[config.mk]
export PLATFORM = ihp-sg13g2
export DESIGN_NAME = if_stage
export DESIGN_NICKNAME = d
export VERILOG_FILES = /design/src/rtl/riscv_pkg.sv /design/src/rtl/if_stage_fetch_hold_buf.sv /design/src/rtl/if_stage.sv
export SDC_FILE = /design/constraint.sdc
export NUM_CORES = 1
export LEC_CHECK = 0
export ABC_AREA = 1
export BUFFER_PORTS_ARGS = -buffer_cell sg13g2_buf_1
export CAP_MARGIN = 20
export CORE_MARGIN = 25
export CORE_UTILIZATION = 44
export DETAILED_ROUTE_END_ITERATION = 12
export MAX_ROUTING_LAYER = Metal4
export PLACE_DENSITY = 0.68
export SETUP_SLACK_MARGIN = 0.05
export SYNTH_ARGS = -nofsm -noshare
export SYNTH_HDL_FRONTEND = slang
export SYNTH_SLANG_ARGS = --single-unit
[constraint.sdc]
create_clock -name clk -period 2.7 [get_ports clk]
set_input_delay 0.405 -clock clk [delete_from_list [all_inputs] [get_ports clk]]
set_output_delay 0.405 -clock clk [all_outputs]
set_load 0.005 [all_outputs]
[src/rtl/riscv_pkg.sv]
// Shared RISC-V core definitions: opcode constants, the canonical NOP and the
// fetch-stage state encoding.
package riscv_pkg;

    localparam logic [6:0]  OP_R      = 7'b0110011;
    localparam logic [6:0]  OP_I      = 7'b0010011;
    localparam logic [6:0]  OP_LOAD   = 7'b0000011;
    localparam logic [6:0]  OP_STORE  = 7'b0100011;
    localparam logic [6:0]  OP_BRANCH = 7'b1100011;

    localparam logic [31:0] NOP_INSTR = 32'h0000_0013;

    typedef enum logic [1:0] {
        REQ  = 2'd0,
        WAIT = 2'd1,
        HOLD = 2'd2,
        DROP = 2'd3
    } fetch_state_e;

    // Word-align an address by clearing its two low bits.
    function automatic logic [31:0] word_align(input logic [31:0] addr);
        return addr & 32'hFFFF_FFFC;
    endfunction

endpackage

[src/rtl/if_stage_fetch_hold_buf.sv]
// One-entry {pc, instr} buffer that parks a fetched instruction while the
// IF/ID register is stalled.
module fetch_hold_buf
    import riscv_pkg::*;
#(
    parameter int XLEN = 32
) (
    input  logic            clk,
    input  logic            rst_n,
    input  logic            load,
    input  logic            clear,
    input  logic [XLEN-1:0] load_pc,
    input  logic [31:0]     load_instr,
    output logic            valid,
    output logic [XLEN-1:0] pc,
    output logic [31:0]     instr
);

    // Clear wins over load so a redirect always empties the buffer.
    always_ff @(posedge clk or negedge rst_n) begin
        if (!rst_n) begin
            valid <= 1'b0;
            pc    <= '0;
            instr <= NOP_INSTR;
        end else if (clear) begin
            valid <= 1'b0;
            pc    <= '0;
            instr <= NOP_INSTR;
        end else if (load) begin
            valid <= 1'b1;
            pc    <= load_pc;
            instr <= load_instr;
        end
    end

endmodule

[src/rtl/if_stage.sv]
// Instruction-fetch stage: owns the PC, keeps one imem request in flight,
// buffers a response across decode stalls and discards responses after redirects.
module if_stage
    import riscv_pkg::*;
#(
    parameter int              XLEN     = 32,
    parameter logic [XLEN-1:0] RESET_PC = '0
) (
    input  logic            clk,
    input  logic            rst_n,
    output logic            imem_req_valid,
    output logic [XLEN-1:0] imem_req_addr,
    input  logic            imem_req_ready,
    input  logic            imem_rsp_valid,
    input  logic [31:0]     imem_rsp_data,
    input  logic            stall,
    input  logic            redirect_valid,
    input  logic [XLEN-1:0] redirect_pc,
    output logic            ifid_valid,
    output logic [XLEN-1:0] ifid_pc,
    output logic [31:0]     ifid_instr,
    output logic [6:0]      ifid_opcode
);

    // Handshake: a request transfers in any cycle where imem_req_valid and
    // imem_req_ready are both high; responses arrive as single-cycle pulses
    // of imem_rsp_valid and are never back-pressured.

    fetch_state_e    state_q, state_d;
    logic [XLEN-1:0] pc_q, pc_d;

    logic            ifid_load, ifid_flush;
    logic [XLEN-1:0] ifid_load_pc;
    logic [31:0]     ifid_load_instr;

    logic            buf_load, buf_clear, buf_valid;
    logic [XLEN-1:0] buf_pc;
    logic [31:0]     buf_instr;

    logic            ifid_free;
    assign ifid_free = !ifid_valid || !stall;

    fetch_hold_buf #(.XLEN(XLEN)) u_hold_buf (
        .clk        (clk),
        .rst_n      (rst_n),
        .load       (buf_load),
        .clear      (buf_clear),
        .load_pc    (pc_q),
        .load_instr (imem_rsp_data),
        .valid      (buf_valid),
        .pc         (buf_pc),
        .instr      (buf_instr)
    );

    // State register
    always_ff @(posedge clk or negedge rst_n) begin
        if (!rst_n) begin
            state_q <= REQ;
            pc_q    <= RESET_PC;
        end else begin
            state_q <= state_d;
            pc_q    <= pc_d;
        end
    end

    // Next-state and datapath control
    always_comb begin
        state_d         = state_q;
        pc_d            = pc_q;
        ifid_load       = 1'b0;
        ifid_flush      = 1'b0;
        ifid_load_pc    = pc_q;
        ifid_load_instr = imem_rsp_data;
        buf_load        = 1'b0;
        buf_clear       = 1'b0;

        if (redirect_valid) begin
            pc_d       = redirect_pc & ~XLEN'(3);
            ifid_flush = 1'b1;
            buf_clear  = 1'b1;
            unique case (state_q)
                REQ:     state_d = imem_req_ready ? DROP : REQ;
                WAIT:    state_d = imem_rsp_valid ? REQ : DROP;
                HOLD:    state_d = REQ;
                // A response landing with the redirect retires the outstanding request.
                DROP:    state_d = imem_rsp_valid ? REQ : DROP;
                default: state_d = REQ;
            endcase
        end else begin
            unique case (state_q)
                REQ: begin
                    if (imem_req_ready) state_d = WAIT;
                end
                WAIT: begin
                    if (imem_rsp_valid) begin
                        if (ifid_free) begin
                            ifid_load = 1'b1;
                            pc_d      = pc_q + XLEN'(4);
                            state_d   = REQ;
                        end else begin
                            buf_load = 1'b1;
                            state_d  = HOLD;
                        end
                    end
                end
                HOLD: begin
                    if (!stall && buf_valid) begin
                        ifid_load       = 1'b1;
                        ifid_load_pc    = buf_pc;
                        ifid_load_instr = buf_instr;
                        buf_clear       = 1'b1;
                        pc_d            = pc_q + XLEN'(4);
                        state_d         = REQ;
                    end
                end
                DROP: begin
                    if (imem_rsp_valid) state_d = REQ;
                end
                default: state_d = REQ;
            endcase
        end
    end

    // Outputs
    always_comb begin
        imem_req_valid = (state_q == REQ);
        imem_req_addr  = pc_q;
    end

    // IF/ID register: flush beats stall, stall freezes, otherwise consume.
    always_ff @(posedge clk or negedge rst_n) begin
        if (!rst_n) begin
            ifid_valid  <= 1'b0;
            ifid_pc     <= '0;
            ifid_instr  <= NOP_INSTR;
            ifid_opcode <= NOP_INSTR[6:0];
        end else if (ifid_flush) begin
            ifid_valid  <= 1'b0;
            ifid_instr  <= NOP_INSTR;
            ifid_opcode <= NOP_INSTR[6:0];
        end else if (ifid_load) begin
            ifid_valid  <= 1'b1;
            ifid_pc     <= ifid_load_pc;
            ifid_instr  <= ifid_load_instr;
            ifid_opcode <= ifid_load_instr[6:0];
        end else if (!stall) begin
            ifid_valid  <= 1'b0;
            ifid_instr  <= NOP_INSTR;
            ifid_opcode <= NOP_INSTR[6:0];
        end
    end

endmodule

# Word level (Yosys, flattened, before mapping)
# Index checks and enable logic that the tools add are counted.
# op_classes
add_sub_neg,1
eq_ne,9
n_mux,48
n_bitwise,1
reduce_logical,11
# ops
op,count
$mux W32,17
$pmux W32 S2,1
$add A32 B3 Y32 const B,1
$mux W7,3
$mux W1,16
$mux W2,8
$ne A3 B3 Y1 const B,4
$pmux W2 S4,1
$reduce_and A4 Y1,2
$ne A3 B1 Y1 const B,2
$pmux W2 S3,1
$eq A2 B2 Y1 const B,2
$reduce_bool A3 Y1,1
$eq A2 B1 Y1 const B,1
$logic_not A1 Y1,2
$logic_not A2 Y1,1
$pmux W1 S2,1
$reduce_and A2 Y1,1
$reduce_bool A2 Y1,1
$reduce_or A2 Y1,1
$logic_and A1 B1 Y1,1
$logic_or A1 B1 Y1,1
$not A1 Y1,1
# totals
register_bits,171
inputBits,70
out_inout_bits,105
elab_cells,79

# Logic depth before layout (Yosys ltp)
# Gate-level depths: netlist of the first run.
# logic_depth
ltp_word,8
mapped_depth,15
depth_no_buf,15

# Cells and area by module
# From an unflattened synthesis of the first run, not the netlist that was laid out.
# hier_totals
cells_unflattened,949
area_unflattened_um2,14520.2
# modules_own_cells
mod,n_inst,cells_per_inst,area_each_um2,seq_area_each_um2
if_stage,1,662,9481.6,4751.9
fetch_hold_buf,1,287,5038.6,3184.3

# Worst setup path after synthesis of the first run
# OpenSTA, ideal clock, no wires.
# synth_timing
kind,register to register
from,register pc_q[2] (netlist: imem_req_addr[2])
to,register pc_q[31] (netlist: imem_req_addr[31])
setup_ns,0.118
arrival_ns,1.982
required_ns,2.582
path_slack_ns,0.600
path_stages_with_launch,16
path_buffers,0
synth_period_minus_slack_ns,2.100
cell_sequence,dfrbpq_1 > nand2_2 > nor3_2 > nand4_1 > nor3_2 > nand4_1 > nor3_2 > nand4_1 > nor3_2 > nand4_1 > nor3_2 > nand2_2 > nand2_1 > nand3_1 > nand2_1 > nand2_2
# synth_via
elab_chain_cells,5
elab_cells_between_ends,6
classes_between,add/sub: 1; mux: 5
# synth_lines
element,line,text
start: declaration,if_stage.sv:30,"logic [XLEN-1:0] pc_q, pc_d;"
start signal: assignment,if_stage.sv:62,pc_q <= pc_d;
$add A32 B3 Y32 *,"if_stage.sv:98, if_stage.sv:112",
$mux W32,if_stage.sv:96,if (ifid_free) begin
$mux W32,if_stage.sv:95,if (imem_rsp_valid) begin
$pmux W32 S2 *,if_stage.sv:90,unique case (state_q)
$mux W32 *,if_stage.sv:77,if (redirect_valid) begin
# Every way passes the cells marked *; elsewhere a longest branch is shown, timed or not. The select of a mux whose other input is x is not followed.
# A chain may end at the register's enable or synchronous reset.

# Worst setup path in the final report of the first run
# Same ends and word-level chain as after synthesis.

==> reports/qor.yml, run 1 <==
drc: 0
cts-root-buf: "buf_8"
yosys_warnings: 1
dieArea_mm2: 0.05150
cts_tree: "built"
rows: 46
grt_max_degree: 17
grtUsagemetal4_pct: 0
synth_top_cell_by_area: "dfrbpq_1"
final_layout_size_suffix_gt1_share_pct: 5.619
slew_headroom_pct: 81.57
fmax_mhz: 432.3
setup.worst_path.end_class: "register"
grt_usage_pct: 11.01
cts.htree.levels: 5
worst-setup-path-type: "reg -> reg"
clockPowerShare_pct: 31.7
ys_types: 24
overflow: 0
initial_core_util_pct: 44.97
avgViaCountPerCell: 5.636
final_util_pct: 54.32
coreArea_mm2: 0.03063
cp.arrival_ns: 2.57
power_leakage_nw: 957.4
netSwitchingPower_mw: 1.862
firstDrtPassIters: 4
finalInstanceArea_mm2: 0.01664
rsz0062_at_grt: "no"
ys_seq_area_share_pct: 56.19
worstMarginPinSlew_ns: 0.4620
n_antenna_cell: 0
dpl-instance-area_mm2: 0.01511
synth_area_leaders: "dfrbpq_1, o21ai_1, nand2_1"
status: "finished, violations left"
min_period_ns: 2.313
power_mw: 8.028
synth_cells: 888
yosysTopAreaCellShare_pct: 56.19
numCtsBuffers: 49
rr_endpoint: "imem_req_addr[31]$_DFFE_PN0P_"
min_from: "redirect_pc[2]"
synth_xor_area_share_pct: 0.9484
grt_first_pass_wirelength_um: 46940
setup_viol: 0
p_comb_share_pct: 16.2
die_y_um: 226.9
hold_violations: 0
clk_pin_slew_ns: 0.03
maxCapViolations: 0
worst_skew_pair.late_latency_ns: 0.37
clk_path_buf_depth: 3
synth_mux_area_share_pct: 0
multi_input_area_mm2: 0.004821
flow.area_growth_from_synthesis_pct: 20.78
holdPathEnd: "imem_req_addr[2]$_DFFE_PN0P_"
synth-compound-area-share_pct: 18.39
antenna_left: 0
busiest_layer: "Metal2"
ff2ff_path_depth: 16
nets: 1209
ios: 175
first_global_vias: 6867
intPower_mw: 6.165
violations: "max-fanout violations"
dpl.hpwl_um: 23640
post-route-period-util_pct: 85.68
place_congestion: 0.6888
ys_ff_latch: 158
numClockSinks: 158
wire_per_inst_um: 26.72
critPathMaxFanout: 5
globalRoutemetal3Util_pct: 13.55
cts_hold_buf: 0
worst_setup_path_start_kind: "register"
grtUsagemetal2_pct: 18.78
power_density_mw_per_mm2: 482.5
drv_fanout: 1
fillCellCount: 1758
fp.dieW_um: 226.9
port_buffers: 168
tapCellCount: 0
syn_area_mm2: 0.01377
final_max_slew_viol_count: 0
avgSynthCellArea_um2: 15.51
synth_comb_area_leader: "compound AO/OA/AOI/OAI gates"
vias: 6419
grt_antenna_before_repair: 0
hold_path_class: "in -> reg"
min_path_cells: 3
r2r_setup_slack_ns: 0.39
fin_setup_tns_ns: 0
r2r_start: "imem_req_addr[2]$_DFFE_PN0P_"
seq_power_share_pct: 52.1
critical_path_required_ns: 2.95
drtIter0Drc: 340
netSwitchingFraction_pct: 23.19
synth-simple-area-share_pct: 15.66
routed_wl_um: 30430
ir_drop_uv: 10390
seqCellArea_mm2: 0.007740
finalClockSkew_ns: 0.007738
==> registers in the layout, indices dropped and copies added (netlist names) <==
name	flops
imem_req_addr	30
u_hold_buf.pc	30
u_hold_buf.valid	1
ifid_pc	30
ifid_instr	32
u_hold_buf.instr	32
ifid_valid	1
state_q	2
==> how the worst max path moves through the flow <==
stage / from / to / cells past startpoint
final: imem_req_addr[2]$_DFFE_PN0P_ / imem_req_addr[31]$_DFFE_PN0P_ / 16
after global routing: imem_req_addr[2]$_DFFE_PN0P_ / imem_req_addr[30]$_DFFE_PN0P_ / 15
after CTS: imem_req_addr[2]$_DFFE_PN0P_ / imem_req_addr[31]$_DFFE_PN0P_ / 15
after detailed placement: imem_req_addr[2]$_DFFE_PN0P_ / imem_req_addr[31]$_DFFE_PN0P_ / 15
after global placement: imem_req_addr[2]$_DFFE_PN0P_ / imem_req_addr[31]$_DFFE_PN0P_ / 15
after floorplan: imem_req_addr[2]$_DFFE_PN0P_ / imem_req_addr[31]$_DFFE_PN0P_ / 15
==> cells by family after synthesis <==
logic type / after synthesis
AO/OA/AOI/OAI: 271
XOR/XNOR: 9
buffers and inverters: 177
other: 1
flip-flops: 158
AND/OR/NAND/NOR: 272
==> cells in the final DEF, fill, tap and decap left out, drive strengths merged <==
cell type and instances:
tielo 4, a22oi 12, a221oi 3, a21oi 52, xnor2 9, buf 316, nor3 12, a21o 10
o21ai 194, nand2b 36, dfrbpq 158, nand3 9, nor4 3, nand4 4, nor2 50, nand2 158
inv 109
==> critical path, stage by stage (launching register included) <==
cell and delay (ns):
dfrbpq_1 0.22, nand2_2 0.11, nor3_2 0.10, nand4_1 0.20, nor3_2 0.13, nand4_1 0.18
nor3_2 0.16, nand4_1 0.12, buf_2 0.12, nor3_2 0.15, nand4_1 0.23, nor3_2 0.19
nand2_2 0.07, nand2_1 0.04, nand3_1 0.07, nand2_1 0.06, nand2_2 0.04
==> power groups by stage <==
| stage | logic, mW | clock network (mW) | registers (mW) |
|---|---|---|---|
| 2_1_floorplan | 0.822 | 0 | 4.12 |
| 5_1_grt | 1.50 | 2.69 | 4.24 |
| 4_1_cts | 1.34 | 2.58 | 4.19 |
| 3_5_place_dp | 1.32 | 0 | 4.21 |
| 3_3_place_gp | 1.31 | 0 | 4.20 |
| 6_report | 1.30 | 2.54 | 4.18 |
==> per-stage QoR <==
| step | cells | worst slack (ns) | hold WS (ns) |
|---|---|---|---|
| 2_1_floorplan | 891 | 0.5996 | 0.2679 |
| 3_3_place_gp | 1086 | 0.3277 | 0.2761 |
| 3_5_place_dp | 1086 | 0.2544 | 0.2802 |
| 4_1_cts | 1137 | 0.2315 | 0.1861 |
| 5_1_grt | 1139 | 0.1369 | 0.1815 |
| 6_report | 1139 | 0.3866 | 0.2077 |
==> Yosys cell counts <==
cell	instances
a21oi_1	52
inv_1	105
nand2b_1	36
xnor2_1	9
tielo	1
nor3_2	5
a22oi_1	12
nor2_2	1
nand4_1	4
a21o_1	10
inv_4	1
dfrbpq_1	158
nand2_2	4
nor3_1	7
o21ai_1	194
nand3_1	9
buf_8	4
buf_1	60
a221oi_1	3
nand2_1	154
inv_2	1
nor2_1	49
buf_4	6
nor4_1	3
==> per-layer routing <==
layer | routed length, um | up-vias
Metal1 | - | 3499
Metal2 | 15490 | 2844
Metal3 | 14530 | 76
Metal4 | 415 | 0
Metal5 | 0 | -
==> final cells by class <==
class / count / area share [%]
clock buffers: 49 / 9.040
clock inverters: 2 / 0.06543
inverters: 107 / 3.544
multi-input cells: 552 / 28.97
flip-flops and latches: 158 / 46.52
tie cells: 4 / 0.1745
repair buffers: 267 / 11.68
==> timing repair <==
| action | 4_1_cts | 5_1_grt |
|---|---|---|
| setup buffers | 0 | 2 |
| endpoints found under the setup margin | 0 | 3 |
| resized for setup | 0 | 0 |
No activity file was read; power rests on OpenSTA's default activity.
==> run 2: changes to the inputs <==
RECOVER_POWER = 50   (was not set)
==> reports/qor.yml, run 2 (same netlist as run 1, synthesis figures left out) <==
status: "finished, violations left"
violations: "max-fanout violations"
intPower_mw: 6.165
holdPathEnd: "imem_req_addr[2]$_DFFE_PN0P_"
maxCapViolations: 0
ios: 175
p_comb_share_pct: 16.2
finalInstanceArea_mm2: 0.01663
routed_wl_um: 30470
setup.worst_path.end_class: "register"
largestRegisters: "ifid_instr (32), u_hold_buf.instr (32)"
numCtsBuffers: 49
r2r_setup_slack_ns: 0.36
tapCellCount: 0
fin_cells: 1139
mostFrequentLayoutCells: "buf_1, o21ai_1, dfrbpq_1"
critical_path_required_ns: 2.95
power_leakage_nw: 957.6
worst_skew_pair.late_latency_ns: 0.37
ff2ff_path_depth: 16
post-route-period-util_pct: 86.79
ir_drop_uv: 10390
drtIter0Drc: 337
multi_input_area_mm2: 0.004821
seqCellArea_mm2: 0.007740
wire_per_inst_um: 26.75
initial_core_util_pct: 44.97
clk_path_buf_depth: 3
fmax_mhz: 426.7
slew_headroom_pct: 81.57
n_antenna_cell: 0
cts_resized: 0
overflow: 0
firstDrtPassIters: 4
wl_metal2_um: 15570
port_buffers: 168
drc: 0
avgViaCountPerCell: 5.638
wl_metal4_um: 354
netSwitchingFraction_pct: 23.21
coreArea_mm2: 0.03063
worst-setup-path-type: "reg -> reg"
final_common_cell: "buf_1"
cts_setup_buffers: 0
vias: 6422
grt_max_degree: 17
netSwitchingPower_mw: 1.864
hold_violations: 0
clk_pin_slew_ns: 0.03
min_from: "redirect_pc[2]"
numClockSinks: 158
fin_setup_tns_ns: 0
final_layout_size_suffix_gt1_share_pct: 5.443
cts-root-buf: "buf_8"
critPathMaxFanout: 5
antenna_left: 0
dieArea_mm2: 0.05150
clockPowerShare_pct: 31.7
grt_antenna_before_repair: 0
rsz0062_at_grt: "no"
finalClockSkew_ns: 0.007598
seq_power_share_pct: 52.1
rr_endpoint: "imem_req_addr[31]$_DFFE_PN0P_"
min_period_ns: 2.343
fp.dieW_um: 226.9
dpl-instance-area_mm2: 0.01511
r2r_start: "imem_req_addr[2]$_DFFE_PN0P_"
hold_path_class: "in -> reg"
rows: 46
grt_first_pass_wirelength_um: 46940
setup_viol: 0
drv_fanout: 1
grt_usage_pct: 11.01
dpl.hpwl_um: 23640
nets: 1209
min_path_cells: 3
cp.arrival_ns: 2.60
die_y_um: 226.9
first_global_vias: 6867
dr_wl_metal3_um: 14540
cts_tree: "built"
power_density_mw_per_mm2: 482.7
place_congestion: 0.6888
cts_hold_buf: 0
cts.htree.levels: 5
dp_cells: 1086
flow.area_growth_from_synthesis_pct: 20.76
worst_setup_path_start_kind: "register"
fillCellCount: 1757
worstMarginPinSlew_ns: 0.4620
final_max_slew_viol_count: 0
-- run 2: changes by cell type in the layout (fill, tap and decap cells not counted) --
| cell | previous run | this run |
|---|---|---|
| buf_1 | 264 | 266 |
| buf_2 | 3 | 1 |
-- run 2: cell type report --
cell class              count  share of cell area (%)
flip-flops and latches    158                   46.53
multi-input cells         552                   28.98
clock inverters             2                 0.06545
tie cells                   4                  0.1745
inverters                 107                   3.545
repair buffers            267                   11.66
clock buffers              49                   9.042
-- run 2: power groups by stage --
stage | Sequential (mW) | Clock [mW] | Combinational, mW
6_report | 4.18 | 2.54 | 1.30
2_1_floorplan | 4.12 | 0 | 0.822
3_5_place_dp | 4.21 | 0 | 1.32
5_1_grt | 4.24 | 2.69 | 1.50
4_1_cts | 4.19 | 2.58 | 1.34
3_3_place_gp | 4.20 | 0 | 1.31
-- run 2: critical path, cell delays in order, from the launching register on --
cell and delay, ns:
dfrbpq_1 0.22, nand2_2 0.11, nor3_2 0.10, nand4_1 0.22
nor3_2 0.14, nand4_1 0.18, nor3_2 0.16, nand4_1 0.12
buf_2 0.12, nor3_2 0.15, nand4_1 0.23, nor3_2 0.19
nand2_2 0.07, nand2_1 0.04, nand3_1 0.07, nand2_1 0.06
nand2_2 0.04
-- run 2: worst max-delay path by stage --
stage / start / end / slack (ns) / depth (start not counted)
2_1_floorplan: imem_req_addr[2]$_DFFE_PN0P_ / imem_req_addr[31]$_DFFE_PN0P_ / 0.60 / 15
3_3_place_gp: imem_req_addr[2]$_DFFE_PN0P_ / imem_req_addr[31]$_DFFE_PN0P_ / 0.33 / 15
3_5_place_dp: imem_req_addr[2]$_DFFE_PN0P_ / imem_req_addr[31]$_DFFE_PN0P_ / 0.25 / 15
4_1_cts: imem_req_addr[2]$_DFFE_PN0P_ / imem_req_addr[31]$_DFFE_PN0P_ / 0.23 / 15
5_1_grt: imem_req_addr[2]$_DFFE_PN0P_ / imem_req_addr[30]$_DFFE_PN0P_ / 0.14 / 15
6_report: imem_req_addr[2]$_DFFE_PN0P_ / imem_req_addr[31]$_DFFE_PN0P_ / 0.36 / 16
-- run 2: layer usage --
layer | GRT usage, % | up-vias | part of all wire, %
Metal5 | - | - | 0
Metal4 | 0 | 0 | 1.2
Metal3 | 13.55 | 71 | 48
Metal2 | 18.78 | 2851 | 51
Metal1 | - | 3500 | -
-- run 2: per-stage QoR --
step                setup WS (ns)  util, %  hold slack, ns  total power [mW]
floorplan                  0.5996        -          0.2679             4.944
global placement           0.3277    49.32          0.2761             5.510
detailed placement         0.2544    49.32          0.2802             5.538
CTS                        0.2315    54.26          0.1861             8.105
global route               0.1369    54.31          0.1815             8.434
finish                     0.3566    54.31          0.2069             8.029
==> run 3: changes to the inputs <==
--- a/config.mk
+++ b/config.mk
@@ -10,7 +10,9 @@
 export CAP_MARGIN = 20
+export CELL_PAD_IN_SITES_DETAIL_PLACEMENT = 0
+export CELL_PAD_IN_SITES_GLOBAL_PLACEMENT = 1
 export CORE_MARGIN = 25
-export CORE_UTILIZATION = 44
+export CORE_UTILIZATION = 43
 export DETAILED_ROUTE_END_ITERATION = 12
 export MAX_ROUTING_LAYER = Metal4
-export PLACE_DENSITY = 0.68
+export PLACE_DENSITY_LB_ADDON = 0.1
 export RECOVER_POWER = 50
==> constraint.sdc (replaced) <==
create_clock -name clk -period 2.7 [get_ports clk]
set_input_delay 0.54 -clock clk [delete_from_list [all_inputs] [get_ports clk]]
set_output_delay 0.54 -clock clk [all_outputs]
set_load 0.005 [all_outputs]
==> reports/qor.yml, run 3 (same netlist as run 1, synthesis figures left out) <==
hold_path_class: "reg -> reg"
p_comb_share_pct: 16.4
wl_metal2_um: 15620
cts-root-buf: "buf_8"
violations: "max-fanout violations"
nets: 1219
routed_wl_um: 30510
wire_per_inst_um: 26.56
dieArea_mm2: 0.05243
dpl-instance-area_mm2: 0.01519
setup.worst_path.end_class: "register"
critPathMaxFanout: 5
vias: 6405
coreArea_mm2: 0.03096
final_common_cell: "buf_1"
final_max_slew_viol_count: 0
die_y_um: 229.0
rsz0062_at_grt: "no"
cpPeakStageDelay_ns: 0.23
cts.htree.levels: 5
first_global_vias: 6865
clockPowerShare_pct: 31.6
grt_antenna_before_repair: 0
fmax_mhz: 438.1
initial_core_util_pct: 44.49
grt_usage_pct: 10.79
grt_first_pass_wirelength_um: 46660
worst_skew_pair.late_latency_ns: 0.37
grt_max_degree: 17
drv_fanout: 1
power_density_mw_per_mm2: 480.7
worstMarginPinSlew_ns: 0.3977
power_mw: 8.035
port_buffers: 168
min_period_ns: 2.283
dp_cells: 1096
cpMostUsedCell: "nor3_2"
status: "finished, violations left"
hold_violations: 0
wl_metal4_um: 514
cts_hold_buf: 0
dr_wl_metal3_um: 14370
ios: 175
tapCellCount: 0
firstDrtPassIters: 5
critical_path_required_ns: 2.95
slew_headroom_pct: 84.14
netSwitchingPower_mw: 1.858
largestRegisters: "ifid_instr (32), u_hold_buf.instr (32)"
cpLargestDelayFamily: "simple AND/OR/NAND/NOR gates"
crit_buf_inv: 1
whs_ns: 0.2859
fillCellCount: 1819
fin_cells: 1149
n_antenna_cell: 0
finalClockSkew_ns: 0.007315
cp.arrival_ns: 2.54
setup_viol: 0
clk_pin_slew_ns: 0.03
post-route-period-util_pct: 84.55
seq_power_share_pct: 52.0
dpl.hpwl_um: 24250
maxCapViolations: 0
drtIter0Drc: 303
cp_slowest_cell: "nand4_1"
ir_drop_uv: 12310
finalInstanceArea_mm2: 0.01672
worst_setup_path_start_kind: "register"
place_congestion: 0.6810
worst-setup-path-type: "reg -> reg"
drc: 0
final_layout_size_suffix_gt1_share_pct: 5.570
cts_tree: "built"
numCtsBuffers: 49
avgViaCountPerCell: 5.574
crit_chain: "nand2_2 -> nor3_2 -> nand4_1 -> nor3_2 -> nand4_1 -> nor3_2 -> nand4_1 -> buf_2 -> nor3_2 -> nand4_1 -> nor3_2 -> nand2_2 -> nand2_1 -> nand3_1 -> nand2_1 -> nand2_2"
mostFrequentLayoutCells: "buf_1, o21ai_1, dfrbpq_1"
antenna_left: 0
intPower_mw: 6.176
clk_path_buf_depth: 3
fin_setup_tns_ns: 0
netSwitchingFraction_pct: 23.13
numClockSinks: 158
fp.dieW_um: 229.0
overflow: 0
rows: 46
power_leakage_nw: 970.4
flow.area_growth_from_synthesis_pct: 21.35
## run 3: cell types whose count changed in the layout (fill, tap and decap cells not counted), sizes merged
cell / previous run / this run
buf: 316 / 326
## run 3: what timing repair did
action	CTS	global route
endpoints found under the hold margin	0	0
setup endpoints to repair	0	2
resized for setup	0	0
setup buffers	0	2
## run 3: layout make-up
class / instances / area [um2] / share of cell area [%]
Sequential cell: 158 / 7740 / 46.30
Multi-Input combinational cell: 552 / 4821 / 28.84
Timing Repair Buffer: 277 / 2021 / 12.09
Clock buffer: 49 / 1504 / 8.998
Inverter: 107 / 589.7 / 3.528
Tie cell: 4 / 29.03 / 0.1737
Clock inverter: 2 / 10.89 / 0.06513
## run 3: stage by stage
step,setup slack [ns],utilization (%)
CTS,0.2703,53.96
global placement,0.3836,49.04
floorplan,0.5996,-
finish,0.4172,53.98
detailed placement,0.2854,49.07
global route,0.1263,53.98
## run 3: per-layer routing
| metal | vias to the layer above | share of wire (%) | global-route usage (%) |
|---|---|---|---|
| Metal4 | 0 | 1.7 | 0 |
| Metal5 | - | 0 | - |
| Metal3 | 56 | 47 | 13.37 |
| Metal1 | 3524 | - | - |
| Metal2 | 2825 | 51 | 18.31 |
## run 3: path summary, 6_finish.rpt
| check | from | to | slack [ns] | cells after the start |
|---|---|---|---|---|
| max | imem_req_addr[2]$_DFFE_PN0P_ | imem_req_addr[31]$_DFFE_PN0P_ | 0.42 | 16 |
| min | ifid_instr[9]$_DFFE_PN0P_ | ifid_instr[9]$_DFFE_PN0P_ | 0.29 | 2 |
| max reg2reg | imem_req_addr[2]$_DFFE_PN0P_ | imem_req_addr[31]$_DFFE_PN0P_ | 0.42 | 16 |
| min reg2reg | ifid_instr[9]$_DFFE_PN0P_ | ifid_instr[9]$_DFFE_PN0P_ | 0.29 | 2 |
| max in group asynchronous | rst_n | ifid_instr[10]$_DFFE_PN0P_ | 1.38 | 4 |
| min in group asynchronous | rst_n | ifid_pc[22]$_DFFE_PN0P_ | 0.53 | 1 |
## run 3: worst reg2reg max path: cells and delay by family (launching register included)
kind	cells	stage delay, ns
buffers and inverters	1	0.12
DFF	1	0.22
and+or+nand+nor	15	1.82
## run 3: power groups by stage
stage                     Clock, mW  Sequential (mW)  Combinational [mW]
after detailed placement          0             4.21                1.35
after global routing           2.68             4.24                1.50
after CTS                      2.58             4.19                1.36
final                          2.54             4.18                1.31
after floorplan                   0             4.12               0.822
after global placement            0             4.21                1.35
